[config.mk]
export PLATFORM = ihp-sg13g2
export DESIGN_NAME = viterbi_fifo
export DESIGN_NICKNAME = d
export VERILOG_FILES = /design/src/rtl/viterbi_fifo.sv
export SDC_FILE = /design/constraint.sdc
export NUM_CORES = 1
export LEC_CHECK = 0
export BUFFER_PORTS_ARGS = -buffer_cell sg13g2_buf_2
export CAP_MARGIN = 20
export CORE_MARGIN = 17
export CORE_UTILIZATION = 41
export CTS_BUF_LIST = sg13g2_buf_8
export DETAILED_ROUTE_END_ITERATION = 10
export HOLD_SLACK_MARGIN = 0.1
export PLACE_DENSITY = 0.67
export SKIP_LAST_GASP = 1
export SLEW_MARGIN = 20
export SYNTH_ARGS = -nofsm -noshare
export SYNTH_HDL_FRONTEND = slang
export SYNTH_SLANG_ARGS = --single-unit
[constraint.sdc]
create_clock -name clk -period 5.23 [get_ports clk]
set_clock_uncertainty 0.15 [all_clocks]
set_input_delay 0.7845 -clock clk [delete_from_list [all_inputs] [get_ports clk]]
set_output_delay 0.7845 -clock clk [all_outputs]
set_load 0.02 [all_outputs]
[src/rtl/viterbi_fifo.sv]
// Single-lane entry buffer for the Viterbi threader: stores {start_loc, din} windows
// and presents the oldest entry first-word-fall-through to the decoder lane.
module viterbi_fifo #(
  parameter int depth         = 4,
  parameter int num_of_chunks = 5,
  parameter int data_width    = 32
) (
  input  logic                             clk,
  input  logic                             rst,
  input  logic                             push_n,
  input  logic                             clr,
  input  logic                             init_n,
  input  logic [$clog2(num_of_chunks)-1:0] start_loc,
  input  logic [data_width-1:0]            din,
  input  logic                             pop,
  output logic                             valid,
  output logic [data_width-1:0]            dout,
  output logic [$clog2(num_of_chunks)-1:0] dout_loc,
  output logic                             full,
  output logic [$clog2(depth+1)-1:0]       count,
  output logic                             armed,
  output logic                             overflow,
  output logic                             underflow
);

  localparam int LW = $clog2(num_of_chunks);
  localparam int PW = $clog2(depth);
  localparam int CW = $clog2(depth + 1);

  typedef struct packed {
    logic [LW-1:0]         loc;
    logic [data_width-1:0] data;
  } entry_t;

  entry_t          r_mem [depth];
  logic [PW-1:0]   r_wr_ptr;
  logic [PW-1:0]   r_rd_ptr;
  logic [CW-1:0]   r_count;
  logic            r_armed;
  logic            r_overflow;
  logic            r_underflow;

  logic            w_empty;
  logic            w_full;
  logic            w_clear;
  logic            w_push_req;
  logic            w_push_acc;
  logic            w_pop_acc;

  assign w_empty    = (r_count == '0);
  assign w_full     = (r_count == CW'(depth));
  assign w_clear    = clr | ~init_n;
  assign w_pop_acc  = ~w_clear & pop & ~w_empty;
  assign w_push_req = ~push_n & r_armed;
  // A push into a full FIFO is legal when the head leaves on the same edge:
  // wr_ptr == rd_ptr then, so the new entry lands in the slot just vacated.
  assign w_push_acc = ~w_clear & w_push_req & (~w_full | w_pop_acc);

  // NOTE: storage is reset too, so dout/dout_loc read 0 out of reset instead of X.
  always_ff @(posedge clk or posedge rst) begin
    if (rst) begin
      for (int i = 0; i < depth; i++) r_mem[i] <= '0;
    end else if (w_push_acc) begin
      r_mem[r_wr_ptr] <= '{loc: start_loc, data: din};
    end
  end

  // NOTE: sequential state uses non-blocking assignments so every register sees
  // pre-edge values, regardless of statement order.
  always_ff @(posedge clk or posedge rst) begin
    if (rst) begin
      r_wr_ptr    <= '0;
      r_rd_ptr    <= '0;
      r_count     <= '0;
      r_armed     <= 1'b0;
      r_overflow  <= 1'b0;
      r_underflow <= 1'b0;
    end else begin
      if (!init_n) r_armed <= 1'b1;
      if (w_clear) begin
        r_wr_ptr    <= '0;
        r_rd_ptr    <= '0;
        r_count     <= '0;
        r_overflow  <= 1'b0;
        r_underflow <= 1'b0;
      end else begin
        if (w_push_acc) r_wr_ptr <= r_wr_ptr + 1'b1;
        if (w_pop_acc)  r_rd_ptr <= r_rd_ptr + 1'b1;
        case ({w_push_acc, w_pop_acc})
          2'b10:   r_count <= r_count + 1'b1;
          2'b01:   r_count <= r_count - 1'b1;
          default: r_count <= r_count;
        endcase
        if (w_push_req && !w_push_acc) r_overflow  <= 1'b1;
        if (pop && w_empty)            r_underflow <= 1'b1;
      end
    end
  end

  assign valid     = ~w_empty;
  assign dout      = r_mem[r_rd_ptr].data;
  assign dout_loc  = r_mem[r_rd_ptr].loc;
  assign full      = w_full;
  assign count     = r_count;
  assign armed     = r_armed;
  assign overflow  = r_overflow;
  assign underflow = r_underflow;

endmodule

==> results of run 1 <==
==> placed cells by master, fill, tap and decap left out <==
cell / count
a21oi_2: 1
dfrbpq_1: 150
a21o_1: 1
mux4_1: 35
nand2b_1: 3
nor4_1: 2
nand2_1: 2
buf_8: 49
and3_1: 1
nor2_1: 11
buf_1: 55
inv_1: 15
nand3b_1: 1
nor2b_2: 1
xor2_1: 1
nand3_1: 5
xnor2_1: 2
nor2_2: 1
nor3_1: 2
mux2_1: 141
and4_1: 1
buf_2: 83
a21oi_1: 5
or3_1: 1
nand4_1: 2
a221oi_1: 1
o21ai_1: 1
and2_1: 3
nor2b_1: 2
==> per-layer routing <==
layer	up-vias	GRT usage	part of all wire	wire [um]
Metal1	2011	-	-	-
Metal2	1793	0.148	0.51	10500
Metal3	19	0.116	0.48	9810
Metal4	0	0	0.0033	68
Metal5	-	0	0	0
==> state kept, by name (all words and copies together), names as in the netlist <==
name       flops
r_wr_ptr       2
armed          1
count          3
r_rd_ptr       2
r_mem        140
overflow       1
underflow      1
==> Yosys cell counts <==
library cell,number
a21o_1,1
a21oi_1,5
a21oi_2,1
a221oi_1,1
and2_1,3
and3_1,1
and4_1,1
buf_1,7
buf_16,6
buf_2,4
buf_4,7
buf_8,7
dfrbpq_1,150
inv_1,5
mux2_1,141
mux4_1,35
nand2_1,2
nand2b_1,3
nand3_1,5
nand3b_1,1
nand4_1,2
nor2_1,11
nor2_2,1
nor2b_1,2
nor2b_2,1
nor3_1,2
nor4_1,2
o21ai_1,1
or3_1,1
xnor2_1,2
xor2_1,1
==> power by group through the flow <==
stage | registers, mW | clock network (mW) | logic, mW
finish | 1.78 | 1.04 | 0.279
global route | 1.79 | 1.10 | 0.302
CTS | 1.78 | 1.05 | 0.285
detailed placement | 1.79 | 0 | 0.281
global placement | 1.78 | 0 | 0.279
floorplan | 1.78 | 0 | 0.193
==> how the worst min path moves through the flow <==
stage | from | to | slack [ns]
floorplan | r_mem[70] | r_mem[70] | 0.15
global placement | underflow | underflow | 0.13
detailed placement | underflow | underflow | 0.13
CTS | underflow | underflow | 0.14
global route | underflow | underflow | 0.15
finish | underflow | underflow | 0.14
==> logic make-up after synthesis <==
kind of cell / Yosys count
and+or+nand+nor: 38
AOI/OAI and AO/OA: 9
DFF: 150
muxes: 176
buffers and inverters: 36
xor gates and xnor gates: 3
==> final cells by class <==
type                            instances  area (um^2)  share of cell area
Sequential cell                       150         7350               0.520
Multi-Input combinational cell        226         4380               0.310
Clock buffer                           49         1160              0.0819
Timing Repair Buffer                  138         1150              0.0816
Clock inverter                         10         54.4             0.00386
Inverter                                5         27.2             0.00193
==> per-stage QoR <==
stage	instance area (um^2)	total power, mW	setup slack [ns]	hold WS (ns)
global placement	12900	2.06	2.67	0.127
detailed placement	12900	2.07	2.63	0.130
global route	14100	3.19	2.30	0.153
CTS	14100	3.11	2.40	0.136
finish	14100	3.10	2.47	0.137
floorplan	12400	1.97	1.53	0.149
==> worst register-to-register path, stage delays in order, from the launching register on <==
cell and delay [ns]:
dfrbpq_1 0.22, nor2_2 0.08, a21oi_2 0.13, nand4_1 0.49, buf_1 0.29, buf_1 0.25, mux2_1 0.19
==> impl_metrics.json, run 1 <==
{
  "status": "finished, violations left",
  "violations": "fanout limit",
  "ios": 84,
  "firstDrtPassIters": 4,
  "drt-initial-drc-count": 166,
  "path_class": "register to output port",
  "drtAntennaViolNets": 0,
  "wl_per_cell_um": 35.2,
  "cp-end-kind": "output port",
  "holdBufCountCts": 0,
  "rrSetupSlack_ns": 3.30,
  "power_leakage_nw": 1070,
  "avgSynthCellArea_um2": 30.1,
  "cts_buffers": 49,
  "ys_ff_latch": 150,
  "hold_path_class": "register to register",
  "dpl.hpwl_mm": 14.8,
  "vias_per_cell": 6.61,
  "critical-path-top-delay-family": "buffers and inverters",
  "yosys_warnings": 1,
  "rsz0062_at_grt": "false",
  "start_kind": "register",
  "synthesis.area_um2": 12400,
  "r2r_cells": 6,
  "dieArea_um2": 43200,
  "tightest_slew_ns": 0.536,
  "ys_seq_area_frac": 0.593,
  "synth_fp_nets": 453,
  "fmax_ghz": 0.362,
  "sw_frac_of_total": 0.167,
  "drv_cap": 0,
  "synth_xor_area_frac": 0.00352,
  "n_tap_cell": 0,
  "cts_tree": "done",
  "synth_cells": 412,
  "antennaDiodeCount": 0,
  "finalCoreUtilization": 0.479,
  "critPathLaunch": "r_rd_ptr[0]",
  "cts_resized": 0,
  "path_depth": 4,
  "maxSlewHeadroom": 0.786,
  "crit_chain": "buf_1 > buf_1 > mux4_1 > buf_2",
  "fanout_violations": 1,
  "tns_ns": 0,
  "crit_path_max_incr_delay_ns": 0.43,
  "place_congestion": 0.506,
  "rr_startpoint": "count[1]",
  "layoutNonFillerInstCount": 578,
  "muxShareOfSynthArea": 0.314,
  "cpMostUsedCell": "buf_1",
  "crit_buf_inv": 3,
  "synthSimpleGateAreaFrac": 0.0283,
  "cpMaxStageDelayCell": "buf_1",
  "vias": 3823,
  "synth_top_area_frac": 0.593,
  "route.detailed.drc": 0,
  "track_usage": 0.0651,
  "period_minus_slack_ns": 2.76,
  "wirelength_mm": 20.4,
  "switchingPower_mw": 0.515,
  "clk_latency_ns": 0.30,
  "synth_compound_area_frac": 0.00777,
  "path_max_fanout": 8,
  "cts_buffer_depth": 3,
  "grt_pass1_vias": 4483,
  "clock_power_share": 0.336,
  "grt_max_degree": 17,
  "whs_path_depth": 2,
  "initial_core_util": 0.420,
  "p_int_mw": 2.58,
  "clock_sinks": 150,
  "cts.clk_slew.worst_paths_ns": 0.03,
  "crit_arrival_ns": 1.83,
  "fillers": 1582,
  "root_buffer": "buf_8",
  "antenna_found_initial": 0,
  "p_comb_frac": 0.090,
  "worstSetupEndpoint": "dout[10]",
  "nNetsFinal": 611,
  "port_buffers": 83,
  "die_w_um": 208,
  "postCtsSetupBuffers": 0,
  "synth.distinct_cells": 31,
  "synth_top_cell_by_area": "dfrbpq_1",
  "period_share": 0.528,
  "cp.required_ns": 4.30,
  "synth.area.top_cells": "dfrbpq_1 (59%), mux2_1 (21%), mux4_1 (11%)",
  "timing.final.hold_violations": 0,
  "dp_cells": 519,
  "grt_pass1_wl_mm": 32.0,
  "setup_violations": 0,
  "rows": 45,
  "layout-drive-gt1-share": 0.234,
  "seq_power_share": 0.574,
  "areaGrowthSynthToFinish_pct": 14.0,
  "core-area_um2": 29500,
  "rr_endpoint": "r_mem[18]",
  "final_max_slew_viol_count": 0,
  "ir_worst_vdd_uv": 2160,
  "synth_comb_area_leader": "multiplexers",
  "die_height_um": 208,
  "grt-ovfl-total": 0,
  "power_density_nw_per_um2": 219,
  "cts_max_level": 5
}
Power figures use the tool's default switching activity.
==> run 2: changes to the inputs <==
--- a/config.mk
+++ b/config.mk
@@ -12,7 +12,7 @@
 export CTS_BUF_LIST = sg13g2_buf_8
 export DETAILED_ROUTE_END_ITERATION = 10
 export HOLD_SLACK_MARGIN = 0.1
-export PLACE_DENSITY = 0.67
+export PLACE_DENSITY = 0.69
 export SKIP_LAST_GASP = 1
 export SLEW_MARGIN = 20
 export SYNTH_ARGS = -nofsm -noshare
==> constraint.sdc (replaced) <==
create_clock -name clk -period 2.2 [get_ports clk]
set_clock_uncertainty 0.15 [all_clocks]
set_input_delay 0.33 -clock clk [delete_from_list [all_inputs] [get_ports clk]]
set_output_delay 0.33 -clock clk [all_outputs]
set_load 0.02 [all_outputs]
==> impl_metrics.json, run 2 (synthesis results as in run 1) <==
{
  "status": "finished, violations left",
  "violations": "fanout limit",
  "largest_reg_flops": 140,
  "timing.final.hold_violations": 0,
  "cts.clk_slew.worst_paths_ns": 0.03,
  "path_max_fanout": 8,
  "switchingPower_mw": 1.26,
  "cts_buffers": 49,
  "crit_path_max_incr_delay_ns": 0.34,
  "power_density_nw_per_um2": 499,
  "nNetsFinal": 657,
  "cpMaxStageDelayCell": "dfrbpq_1",
  "cts_tree": "done",
  "grt-ovfl-total": 0,
  "drv_cap": 0,
  "critical-path-top-delay-family": "buffers and inverters",
  "setup_violations": 0,
  "cts_max_level": 5,
  "grt_max_degree": 17,
  "antennaDiodeCount": 0,
  "top_register": "r_mem",
  "path_class": "register to output port",
  "mostFrequentLayoutCells": "dfrbpq_1 (150), mux2_1 (141), buf_2 (95), buf_8 (53), buf_1 (46)",
  "wl_per_cell_um": 34.4,
  "clock_sinks": 150,
  "vias_per_cell": 6.53,
  "dpl.hpwl_mm": 15.0,
  "power_mw": 7.44,
  "core-area_um2": 29500,
  "root_buffer": "buf_8",
  "track_usage": 0.0683,
  "clk_latency_ns": 0.30,
  "rsz0062_at_grt": "false",
  "wirelength_mm": 21.5,
  "cp.required_ns": 1.72,
  "maxSlewHeadroom": 0.884,
  "drtAntennaViolNets": 0,
  "antenna_found_initial": 0,
  "p_int_mw": 6.17,
  "areaGrowthSynthToFinish_pct": 20.3,
  "place_congestion": 0.490,
  "fillers": 1535,
  "cp-end-kind": "output port",
  "drt-initial-drc-count": 141,
  "die_w_um": 208,
  "crit_buf_inv": 2,
  "port_buffers": 83,
  "rows": 45,
  "fmax_ghz": 0.538,
  "ir_worst_vdd_uv": 4720,
  "vias": 4073,
  "start_kind": "register",
  "clock_power_share": 0.336,
  "tns_ns": 0,
  "n_tap_cell": 0,
  "grt_pass1_wl_mm": 33.4,
  "period_minus_slack_ns": 1.86,
  "hold_path_class": "primary input to register",
  "p_comb_frac": 0.096,
  "grt_pass1_vias": 4698,
  "die_height_um": 208,
  "initial_core_util": 0.420,
  "ios": 84,
  "firstDrtPassIters": 4,
  "seq_power_share": 0.568,
  "register_area_um2": 7350,
  "final_max_slew_viol_count": 0,
  "layout-drive-gt1-share": 0.247,
  "crit_arrival_ns": 1.38,
  "multiInputGateArea_um2": 4380,
  "tightest_slew_ns": 0.291,
  "power_leakage_nw": 1030,
  "mostFrequentLayoutCell": "dfrbpq_1",
  "cts_buffer_depth": 3,
  "route.detailed.drc": 0,
  "crit_chain": "buf_1 > mux4_1 > buf_2",
  "period_share": 0.845,
  "fanout_violations": 1,
  "sw_frac_of_total": 0.170,
  "dieArea_um2": 43200
}
==> run 2: worst paths after layout <==
| kind | startpoint | end | slack [ns] | depth (start not counted) |
|---|---|---|---|---|
| setup / recovery | r_rd_ptr[0] | dout[11] | 0.34 | 3 |
| hold / removal | push_n | overflow | 0.12 | 4 |
| setup reg to reg | count[2] | r_mem[31] | 0.68 | 6 |
| hold reg to reg | underflow | underflow | 0.13 | 2 |
| max in group asynchronous | rst | r_mem[49] | 1.11 | 5 |
| min in group asynchronous | rst | r_mem[138] | 0.26 | 3 |
==> run 2: routing by layer <==
layer	part of all wire	routed length, um	up-vias	track usage
Metal3	0.46	9800	13	0.111
Metal5	0	0	-	0
Metal1	-	-	2103	-
Metal4	0.0014	29	0	0
Metal2	0.54	11600	1957	0.168
==> run 2: metrics by stage <==
step / std cells / utilization / cell area [um^2] / setup slack, ns / hold slack [ns]
2_1_floorplan: 412 / - / 12400 / 0.208 / 0.149
5_1_grt: 624 / 0.505 / 14900 / 0.196 / 0.101
3_5_place_dp: 528 / 0.444 / 13100 / 0.463 / 0.125
6_report: 624 / 0.505 / 14900 / 0.342 / 0.119
4_1_cts: 624 / 0.505 / 14900 / 0.267 / 0.100
3_3_place_gp: 528 / 0.444 / 13100 / 0.514 / 0.125
==> run 2: worst register-to-register path: stages, from the launching register on <==
cell      delay, ns
dfrbpq_1       0.18
nor2b_2        0.13
a21oi_2        0.12
nand4_1        0.09
buf_1          0.23
buf_1          0.28
mux2_1         0.22
==> run 2: cell type report <==
cell class / count / share of cell area
multi-input cells: 226 / 0.294
repair buffers: 184 / 0.129
clock buffers: 49 / 0.0776
inverters: 5 / 0.00195
clock inverters: 10 / 0.00365
flip-flops and latches: 150 / 0.493
==> run 2: power by group through the flow <==
stage / Sequential (mW) / Combinational, mW / Clock [mW]
6_report: 4.22 / 0.715 / 2.50
3_3_place_gp: 4.24 / 0.671 / 0
3_5_place_dp: 4.25 / 0.677 / 0
2_1_floorplan: 4.22 / 0.458 / 0
4_1_cts: 4.22 / 0.729 / 2.51
5_1_grt: 4.24 / 0.775 / 2.64
==> run 2: what timing repair did <==
action | in CTS | in global routing
hold endpoints to repair | 139 | 0
setup buffers | 0 | 0
hold buffers | 37 | 0
setup endpoints to repair | 0 | 0
gates resized for setup | 0 | 0
==> run 3: changes to the inputs <==
==> constraint.sdc (replaced) <==
create_clock -name clk -period 1.6 [get_ports clk]
set_clock_uncertainty 0.15 [all_clocks]
set_input_delay 0.24 -clock clk [delete_from_list [all_inputs] [get_ports clk]]
set_output_delay 0.24 -clock clk [all_outputs]
set_load 0.02 [all_outputs]
==> impl_metrics.json, run 3 (synthesis results as in run 1) <==
{
  "mostFrequentLayoutCell": "dfrbpq_1",
  "drt-initial-drc-count": 172,
  "sw_frac_of_total": 0.170,
  "metal2Wirelength_mm": 11.1,
  "cp.required_ns": 1.64,
  "tightest_slew_ns": 0.314,
  "largest_reg_flops": 140,
  "dr_wl_metal4_um": 88,
  "grt_pass1_vias": 4807,
  "seq_power_share": 0.568,
  "hold_path_class": "primary input to asynchronous set/reset pin",
  "top_register": "r_mem",
  "maxSlewHeadroom": 0.875,
  "vias_per_cell": 6.43,
  "period_share": 0.974,
  "setup_violations": 0,
  "cp-end-kind": "register",
  "start_kind": "primary input",
  "root_buffer": "buf_8",
  "violations": "fanout limit",
  "antennaDiodeCount": 0,
  "final_max_slew_viol_count": 0,
  "clock_power_share": 0.335,
  "cts.clk_slew.worst_paths_ns": 0.03,
  "dieArea_um2": 43200,
  "fillers": 1489,
  "rr_startpoint": "count[1]",
  "n_tap_cell": 0,
  "cpMaxStageDelayCell": "dlygate4sd3_1",
  "vias": 4104,
  "initial_core_util": 0.420,
  "nNetsFinal": 671,
  "port_buffers": 83,
  "grt_max_degree": 17,
  "clock_sinks": 150,
  "ios": 84,
  "rows": 45,
  "r2r_cells": 7,
  "cpMostUsedCell": "buf_2",
  "crit_arrival_ns": 1.60,
  "track_usage": 0.0680,
  "place_congestion": 0.497,
  "timing.final.hold_violations": 0,
  "antenna_found_initial": 0,
  "wl_per_cell_um": 33.7,
  "core-area_um2": 29500,
  "path_class": "primary input to register",
  "status": "finished, violations left",
  "cts_tree": "done",
  "crit_chain": "dlygate4sd3_1 > buf_2 > nor2b_2 > a21oi_2 > nand4_1 > buf_2 > buf_1 > buf_4 > mux2_1",
  "fmax_ghz": 0.641,
  "layout-drive-gt1-share": 0.266,
  "crit_path_max_incr_delay_ns": 0.36,
  "power_mw": 10.2,
  "path_max_fanout": 8,
  "worstSetupEndpoint": "r_mem[44]",
  "drv_cap": 0,
  "ir_worst_vdd_uv": 4870,
  "route.detailed.drc": 0,
  "period_minus_slack_ns": 1.56,
  "die_height_um": 208,
  "firstDrtPassIters": 4,
  "p_int_mw": 8.49,
  "wirelength_mm": 21.5,
  "drtAntennaViolNets": 0,
  "grt_pass1_wl_mm": 33.4,
  "die_w_um": 208,
  "areaGrowthSynthToFinish_pct": 22.0,
  "power_density_nw_per_um2": 677,
  "p_comb_frac": 0.097,
  "cts_max_level": 5,
  "fanout_violations": 1,
  "rrSetupSlack_ns": 0.17,
  "cts_buffers": 49,
  "critPathLaunch": "pop",
  "cts_buffer_depth": 3,
  "tns_ns": 0,
  "mostFrequentLayoutCells": "dfrbpq_1 (149), mux2_1 (141), buf_2 (99), buf_8 (53), buf_1 (43)",
  "switchingPower_mw": 1.73,
  "grt-ovfl-total": 0,
  "clk_latency_ns": 0.31,
  "power_leakage_nw": 1030,
  "rsz0062_at_grt": "true",
  "rr_endpoint": "r_mem[44]",
  "dpl.hpwl_mm": 15.2,
  "wl_metal3_mm": 10.2
}
## run 3: worst min path at each step
stage,endpoint,from
2_1_floorplan,r_mem[70],r_mem[70]
3_3_place_gp,underflow,underflow
3_5_place_dp,underflow,underflow
4_1_cts,r_mem[106],rst
5_1_grt,r_mem[106],rst
6_report,r_mem[106],rst
## run 3: power by group through the flow
stage | sequential (mW) | combinational (mW) | clock [mW]
global placement | 5.83 | 0.920 | 0
finish | 5.80 | 0.992 | 3.43
CTS | 5.81 | 1.00 | 3.48
floorplan | 5.79 | 0.630 | 0
detailed placement | 5.84 | 0.937 | 0
global route | 5.83 | 1.07 | 3.63
## run 3: final cells by class
type / instances / area, um^2 / area share
clock inverter: 10 / 54.4 / 0.00360
inverter: 5 / 32.7 / 0.00216
clock buffer: 49 / 1160 / 0.0765
multi-input combinational: 226 / 4380 / 0.290
sequential: 150 / 7350 / 0.487
timing repair buffer: 198 / 2130 / 0.141
## run 3: critical path: cells and delay by family
kind	cells	cell delay, ns
AO/OA/AOI/OAI	1	0.12
multiplexers	1	0.18
AND/OR/NAND/NOR	2	0.15
buffers and inverters	5	0.91
## run 3: repair_timing
| item | in CTS | in global routing |
|---|---|---|
| resized for setup | 0 | 19 |
| pin swaps | 0 | 2 |
| endpoints found under the setup margin | 26 | 92 |
| hold buffers | 39 | 0 |
| setup buffers | 0 | 5 |
| endpoints found under the hold margin | 148 | 0 |
## run 3: layer usage
metal | global-route usage | part of all wire | vias to the layer above
Metal2 | 0.157 | 0.52 | 1948
Metal1 | - | - | 2132
Metal3 | 0.118 | 0.48 | 24
Metal5 | 0 | 0 | -
Metal4 | 0 | 0.0041 | 0
## run 3: per-stage QoR
stage               cell area (um^2)   util  worst slack [ns]  cells  hold WS (ns)
floorplan                      12400      -             0.305    412         0.149
finish                         15100  0.512            0.0409    638         0.128
global placement               13100  0.445            0.0600    535         0.129
global route                   15100  0.512           -0.0248    638         0.112
detailed placement             13100  0.445            0.0517    535         0.133
CTS                            15000  0.508           -0.0450    633         0.116
